`src/rtl/rs_alu_pkg.sv`:
```
// Shared types for the ALU reservation station.
// Entry layout, op encodings and the wakeup helper.
package rs_alu_pkg;

    localparam int GPR_SIZE     = 64;
    localparam int ROB_IDX_SIZE = 5;

    typedef enum logic [3:0] {
        FU_OP_PASS_A = 4'd0,
        FU_OP_PASS_B = 4'd1,
        FU_OP_PLUS   = 4'd2,
        FU_OP_MINUS  = 4'd3,
        FU_OP_AND    = 4'd4,
        FU_OP_ORR    = 4'd5,
        FU_OP_EOR    = 4'd6,
        FU_OP_CSEL   = 4'd7
    } fu_op_t;

    typedef logic [3:0] nzcv_t;

    typedef struct packed {
        logic                    valid;
        fu_op_t                  fu_op;
        logic [GPR_SIZE-1:0]     val_a;
        logic [GPR_SIZE-1:0]     val_b;
        logic                    a_ready;
        logic                    b_ready;
        logic [ROB_IDX_SIZE-1:0] a_tag;
        logic [ROB_IDX_SIZE-1:0] b_tag;
        logic [ROB_IDX_SIZE-1:0] dst;
        logic                    set_nzcv;
        nzcv_t                   nzcv;
        logic                    nzcv_ready;
        logic [ROB_IDX_SIZE-1:0] nzcv_tag;
    } rs_entry_t;

    // Only pending fields of a valid entry may capture the broadcast.
    function automatic rs_entry_t rs_wake(
        input rs_entry_t                e,
        input logic                     done,
        input logic [ROB_IDX_SIZE-1:0]  tag,
        input logic [GPR_SIZE-1:0]      value,
        input logic                     set_nzcv,
        input nzcv_t                    nzcv
    );
        rs_entry_t r;
        r = e;
        if (done && e.valid) begin
            if (!e.a_ready && e.a_tag == tag) begin
                r.val_a   = value;
                r.a_ready = 1'b1;
            end
            if (!e.b_ready && e.b_tag == tag) begin
                r.val_b   = value;
                r.b_ready = 1'b1;
            end
            if (set_nzcv && !e.nzcv_ready && e.nzcv_tag == tag) begin
                r.nzcv       = nzcv;
                r.nzcv_ready = 1'b1;
            end
        end
        return r;
    endfunction

endpackage

```
`src/rtl/rs_alu_select.sv`:
```
// Priority picker: lowest-index ready entry.
// found is low when no entry is ready.
module rs_select
    import rs_alu_pkg::*;
#(
    parameter int N = 4
) (
    input  logic [N-1:0]         ready,
    output logic [$clog2(N)-1:0] idx,
    output logic                 found
);

    localparam int W = $clog2(N);

    always_comb begin
        idx   = '0;
        found = 1'b0;
        for (int i = N - 1; i >= 0; i--) begin
            if (ready[i]) begin
                idx   = W'(i);
                found = 1'b1;
            end
        end
    end

endmodule

```
`src/rtl/rs_alu.sv`:
```
// ALU reservation station: collapsing queue, oldest-ready issue.
// Snoops the FU result broadcast to wake pending operands.
module rs_alu
    import rs_alu_pkg::*;
#(
    parameter int RS_SIZE = 4
) (
    input  logic                    in_clk,
    input  logic                    in_rst,
    input  logic                    in_flush,
    input  logic                    in_dispatch_valid,
    input  fu_op_t                  in_dispatch_fu_op,
    input  logic [GPR_SIZE-1:0]     in_dispatch_val_a,
    input  logic [GPR_SIZE-1:0]     in_dispatch_val_b,
    input  logic                    in_dispatch_a_ready,
    input  logic                    in_dispatch_b_ready,
    input  logic [ROB_IDX_SIZE-1:0] in_dispatch_a_rob_index,
    input  logic [ROB_IDX_SIZE-1:0] in_dispatch_b_rob_index,
    input  logic [ROB_IDX_SIZE-1:0] in_dispatch_dst_rob_index,
    input  logic                    in_dispatch_set_nzcv,
    input  nzcv_t                   in_dispatch_nzcv,
    input  logic                    in_dispatch_nzcv_ready,
    input  logic [ROB_IDX_SIZE-1:0] in_dispatch_nzcv_rob_index,
    output logic                    out_dispatch_ready,
    input  logic                    in_fu_done,
    input  logic [ROB_IDX_SIZE-1:0] in_fu_dst_rob_index,
    input  logic [GPR_SIZE-1:0]     in_fu_value,
    input  logic                    in_fu_set_nzcv,
    input  nzcv_t                   in_fu_nzcv,
    input  logic                    in_fu_alu_ready,
    output logic                    out_fu_alu_start,
    output fu_op_t                  out_fu_alu_fu_op,
    output logic [GPR_SIZE-1:0]     out_fu_alu_val_a,
    output logic [GPR_SIZE-1:0]     out_fu_alu_val_b,
    output logic [ROB_IDX_SIZE-1:0] out_fu_alu_dst_rob_index,
    output logic                    out_fu_alu_set_nzcv,
    output nzcv_t                   out_fu_alu_nzcv
);

    localparam int IDX_W = $clog2(RS_SIZE);
    localparam int CNT_W = $clog2(RS_SIZE + 1);

    rs_entry_t          q     [RS_SIZE];
    rs_entry_t          nq    [RS_SIZE];
    rs_entry_t          w     [RS_SIZE+1];
    rs_entry_t          dent;
    logic [CNT_W-1:0]   count;
    logic [CNT_W-1:0]   next_count;
    logic [CNT_W-1:0]   slot;
    logic [RS_SIZE-1:0] ready_vec;
    logic [IDX_W-1:0]   sel;
    logic               found;
    logic               issue;
    logic               accept;

    assign out_dispatch_ready = (count < CNT_W'(RS_SIZE));

    always_comb begin
        for (int i = 0; i < RS_SIZE; i++) begin
            ready_vec[i] = q[i].valid & q[i].a_ready
                         & q[i].b_ready & q[i].nzcv_ready;
        end
    end

    rs_select #(.N(RS_SIZE)) u_select (
        .ready (ready_vec),
        .idx   (sel),
        .found (found)
    );

    assign issue  = found & in_fu_alu_ready & ~in_flush & ~in_rst;
    assign accept = in_dispatch_valid & out_dispatch_ready
                  & ~in_flush & ~in_rst;

    always_comb begin
        dent            = '0;
        dent.valid      = 1'b1;
        dent.fu_op      = in_dispatch_fu_op;
        dent.val_a      = in_dispatch_val_a;
        dent.val_b      = in_dispatch_val_b;
        dent.a_ready    = in_dispatch_a_ready;
        dent.b_ready    = in_dispatch_b_ready;
        dent.a_tag      = in_dispatch_a_rob_index;
        dent.b_tag      = in_dispatch_b_rob_index;
        dent.dst        = in_dispatch_dst_rob_index;
        dent.set_nzcv   = in_dispatch_set_nzcv;
        dent.nzcv       = in_dispatch_nzcv;
        dent.nzcv_ready = in_dispatch_nzcv_ready;
        dent.nzcv_tag   = in_dispatch_nzcv_rob_index;
        dent = rs_wake(dent, in_fu_done, in_fu_dst_rob_index,
                       in_fu_value, in_fu_set_nzcv, in_fu_nzcv);
    end

    // Wake every slot, then collapse over the issued slot.
    always_comb begin
        for (int i = 0; i < RS_SIZE; i++) begin
            w[i] = rs_wake(q[i], in_fu_done, in_fu_dst_rob_index,
                           in_fu_value, in_fu_set_nzcv, in_fu_nzcv);
        end
        w[RS_SIZE] = '0;
        for (int i = 0; i < RS_SIZE; i++) begin
            if (issue && i >= int'(sel)) nq[i] = w[i+1];
            else                         nq[i] = w[i];
        end
        slot = count - CNT_W'(issue);
        if (accept) nq[slot[IDX_W-1:0]] = dent;
        next_count = count - CNT_W'(issue) + CNT_W'(accept);
    end

    always_ff @(posedge in_clk) begin
        if (in_rst) begin
            for (int i = 0; i < RS_SIZE; i++) q[i] <= '0;
            count                    <= '0;
            out_fu_alu_start         <= 1'b0;
            out_fu_alu_fu_op         <= FU_OP_PASS_A;
            out_fu_alu_val_a         <= '0;
            out_fu_alu_val_b         <= '0;
            out_fu_alu_dst_rob_index <= '0;
            out_fu_alu_set_nzcv      <= 1'b0;
            out_fu_alu_nzcv          <= '0;
        end else if (in_flush) begin
            for (int i = 0; i < RS_SIZE; i++) q[i] <= '0;
            count            <= '0;
            out_fu_alu_start <= 1'b0;
        end else begin
            for (int i = 0; i < RS_SIZE; i++) q[i] <= nq[i];
            count            <= next_count;
            out_fu_alu_start <= issue;
            if (issue) begin
                out_fu_alu_fu_op         <= q[sel].fu_op;
                out_fu_alu_val_a         <= q[sel].val_a;
                out_fu_alu_val_b         <= q[sel].val_b;
                out_fu_alu_dst_rob_index <= q[sel].dst;
                out_fu_alu_set_nzcv      <= q[sel].set_nzcv;
                out_fu_alu_nzcv          <= q[sel].nzcv;
            end
        end
    end

endmodule

```
`config.mk`:
```
export PLATFORM = asap7
export DESIGN_NAME = rs_alu
export DESIGN_NICKNAME = d
export VERILOG_FILES = /design/src/rtl/rs_alu_pkg.sv /design/src/rtl/rs_alu_select.sv /design/src/rtl/rs_alu.sv
export SDC_FILE = /design/constraint.sdc
export NUM_CORES = 2
export LEC_CHECK = 0
export ABC_CLOCK_PERIOD_IN_PS = 420
export BUFFER_PORTS_ARGS = -buffer_cell BUFx2_ASAP7_75t_R
export CAP_MARGIN = 10
export CORE_ASPECT_RATIO = 0.5
export CORE_MARGIN = 2
export CORE_UTILIZATION = 35
export CORNER = BC
export CTS_CLUSTER_SIZE = 12
export DETAILED_ROUTE_END_ITERATION = 12
export SLEW_MARGIN = 20
export SYNTH_ARGS = -nofsm -noshare
export SYNTH_HDL_FRONTEND = slang
export SYNTH_SLANG_ARGS = --single-unit
```
`constraint.sdc`:
```
# times in ps, capacitances in fF
create_clock -name in_clk -period 420 [get_ports in_clk]
set_input_delay 0 -clock in_clk [delete_from_list [all_inputs] [get_ports in_clk]]
set_output_delay 0 -clock in_clk [all_outputs]
set_load 0.5 [all_outputs]
```
==> results.txt <==
The total area inside the core boundary comes to 2117 sq um. TritonCTS built the clock tree. The final number of hold-violating endpoints is 0, and the all-layer global routing usage is 12.67%. The clock network is responsible for 49.5% of the overall power.

Area of the die: 2547 sq um. Internal power comes to 5.632 mW. The floorplan has 120 rows.

The dominant synthesized flop cell is DFFHQNx1_ASAP7_75t_R. Counting distinct cell types in the post-synthesis netlist gives 38. The tools report the instance count of the mapped netlist as 6226.

The H-tree was split into 3 levels. The class of the tightest hold or removal check was in2reg. The count of TritonRoute iterations in the first routing pass is 5, and the final routed wirelength across all metal layers is 28440 um. The top-level port count was 384; the cell leakage power was 655.3 nW. At the pin with the least slew margin, the transition time is 242.3 ps. In this run, flip-flops and latches consume 39.5% of the power. The share of the clock period used by the worst path after layout works out to 97.39%. The post-synthesis register bit count is 790, and the diode insertion count for antenna repair is 0.

Across the run, the number of max-cap violations was 0. The tools report the reported net switching power as 1.646 mW. The latest clock arrival within the worst-skew pair is 79 ps. STA classifies the critical path endpoint as a register. Of the cells placed in the final design, the portion with a size suffix greater than 1 is 48.99%.

Headroom to the max-slew limit came out at 24.30%. Counting instances in the post-synthesis netlist gives the leading cell types as OA211x2_ASAP7_75t_R, DFFHQNx1_ASAP7_75t_R, NAND2x1_ASAP7_75t_R. From left edge to right edge, the die measures 69.40 um.

The category of the worst setup path launch point is a register. The final HPWL from detailed placement is 17510 um, and the number of buffers inserted by port buffering is 383. The tools report the starting utilization of the core area as 35.35%. After the first detailed-routing iteration, the DRC count stood at 1918. Derived from the worst setup path, the maximum achievable clock frequency is 2.445 GHz. The final routed wire length divided by cell count was 3.527 um.

The run gives 11.0% as the relative contribution of combinational cells to total power. Setup repair after global routing left no endpoint under its margin. The power density relative to cell area works out to 8074 nW/um^2.

The accumulated negative setup slack is 0 ps. Clock-pin slew was measured on the worst setup and hold paths at 11 ps. For this design, the slowest cell found on the critical path is AND4x2_ASAP7_75t_R. The average instance in the mapped netlist occupies 0.1202 sq um.

For the maximum number of pins on one net before global-route repair, the log shows 173. The flow ran to the end, and the final reports show no timing, DRC or antenna violations. The critical path goes through OR4x1 > AND4x2 > NOR3x1 > AO21x2 > BUFx6f > AO32x1 > OA211x2 > BUFx2. The cell type with the largest total area after synthesis is DFFHQNx1_ASAP7_75t_R.

Clock tree synthesis inserted a total of 75 buffers. The tools report the maximum clock skew at final layout as 10.19 ps. In this run the clock root is driven by a BUFx16f_ASAP7_75t_R. The total number of vias was 72873; the worst hold-check slack was 4.252 ps.

The total overflow left after global routing is 0. Compared with the post-synthesis result, the final layout area differs by 20.45%. Antenna violation net count after detailed routing: 0. Setup violations remaining at the end of the flow were counted as 0. The deepest clock path buffer count is 3. The share of synthesized area in the top cell type comes to 30.78%. The proportion of synthesized chip area in sequential cells came out at 30.78%.

The post-synth net total is 6466, and the ratio of routed vias to standard cells is 9.039. The endpoint arrival time on the critical path was 476 ps. The DRC violation count after routing was 0; the count of clock tree sinks was 790. The leading cell type by number of instances after synthesis is OA211x2_ASAP7_75t_R.

Final net count: 7937. Along the worst path, the maximum fanout reaches 81. The run gives 1 as the warning count from the yosys run. In this design, the stage delay of the slowest critical-path cell is 60 ps. The first-pass GRT wire length was 39500 um. The worst path needs 409.0 ps of the cycle, external delays included.

Die span in y: 36.70 um. The final RePlAce weighted congestion came out at 0.5972. Sorting the synthesized cells by area gives the leading types as DFFHQNx1_ASAP7_75t_R, OA211x2_ASAP7_75t_R, NAND2x1_ASAP7_75t_R.

The total power draw was 7.279 mW. Number of slew-limit violations in the final report: 0. In this run switching power makes up 22.62% of total power. Kind of critical path: reg2reg.

At the worst endpoint, the required time is 487 ps. The worst-case IR drop observed on VDD is 4.573 mV. The proportion of register bits with asynchronous set or reset after synthesis was 0%; the via count of the first global-routing pass was 61713. The cell area after synthesis came out at 748.5 sq um.
==> cells by family after synthesis <==
group | Yosys count | share of synthesized area [%]
buf+inv | 1320 | 10.75
flops | 790 | 30.78
xor+xnor | 84 | 1.800
compound gates | 2654 | 40.17
simple gates | 1378 | 16.51
==> flip-flops by register name, indices dropped and copies added, names as in the netlist <==
| name | flops |
|---|---|
| out_fu_alu_set_nzcv | 1 |
| out_fu_alu_start | 1 |
| count | 3 |
| out_fu_alu_fu_op | 4 |
| q | 644 |
| out_fu_alu_nzcv | 4 |
| out_fu_alu_dst_rob_index | 5 |
| out_fu_alu_val_a | 64 |
| out_fu_alu_val_b | 64 |
==> routing by layer <==
layer,track usage (%),up-vias,wire (um)
M3,26.00,6859,13670
M1,-,25273,-
M6,0,0,7
M4,3.993,946,4197
M5,3.382,10,1287
M2,28.24,39785,9276
M7,0,-,0
==> stage by stage <==
stage | setup slack (ps) | util [%] | instances | cell area, sq um
floorplan | 151.6 | - | 6226 | 748.5
finish | 10.97 | 42.58 | 8062 | 901.5
global route | 12.40 | 42.58 | 8062 | 901.5
global placement | 44.73 | 35.93 | 6517 | 760.7
detailed placement | 40.76 | 35.93 | 6517 | 760.7
CTS | 23.69 | 42.06 | 7918 | 890.5
==> path summary, 6_finish.rpt <==
kind,startpoint,endpoint,slack [ps],cells after the start
worst max-delay path,q[0][5]$_SDFF_PN0_,q[3][45]$_SDFF_PN0_,11,8
worst max register to register,q[0][5]$_SDFF_PN0_,q[3][45]$_SDFF_PN0_,11,8
worst min register to register,q[0][131]$_SDFFE_PN0P_,q[0][131]$_SDFFE_PN0P_,51,2
worst min-delay path,in_fu_nzcv[1],q[2][7]$_SDFFE_PP0P_,4,7
==> cell usage in the layout, fill, tap and decap left out, types with 171 or more instances in the layout <==
cell / instances
BUFx2_ASAP7_75t_R: 1846
OA211x2_ASAP7_75t_R: 1085
DFFHQNx1_ASAP7_75t_R: 790
NAND2x1_ASAP7_75t_R: 703
AO21x1_ASAP7_75t_R: 636
INVx1_ASAP7_75t_R: 631
OAI22x1_ASAP7_75t_R: 256
OA21x2_ASAP7_75t_R: 211
AOI21x1_ASAP7_75t_R: 181
OR3x1_ASAP7_75t_R: 171
==> power groups by stage <==
| stage | Clock [mW] | Combinational, mW | Sequential (mW) |
|---|---|---|---|
| finish | 3.60 | 0.799 | 2.88 |
| global route | 3.68 | 0.817 | 2.88 |
| CTS | 3.59 | 0.753 | 2.88 |
| detailed placement | 0 | 0.529 | 2.96 |
| global placement | 0 | 0.530 | 2.96 |
| floorplan | 0 | 0.365 | 2.96 |
==> critical path, delay by kind of cell, from the launching register on <==
family	cells	cell delay (ps)
AO/OA/AOI/OAI	3	117
flip-flops	1	47
buffers and inverters	2	40
AND/OR/NAND/NOR	3	127
==> final cells by class <==
class | count | area (sq um)
clock buffers | 79 | 33.18
clock inverters | 1 | 0.3791
fillers | 10537 | 1215
inverters | 633 | 27.73
multi-input cells | 4116 | 438.7
flip-flops and latches | 790 | 230.4
well taps | 362 | 10.56
repair buffers | 2081 | 160.6
==> what timing repair did <==
action / 4_1_cts / 5_1_grt
endpoints found under the setup margin: 0 / 12
setup buffers: 0 / 0
hold buffers: 1321 / 142
resized for setup: 0 / 1
hold endpoints to repair: 646 / 155
No activity file was read; power rests on OpenSTA's default activity.
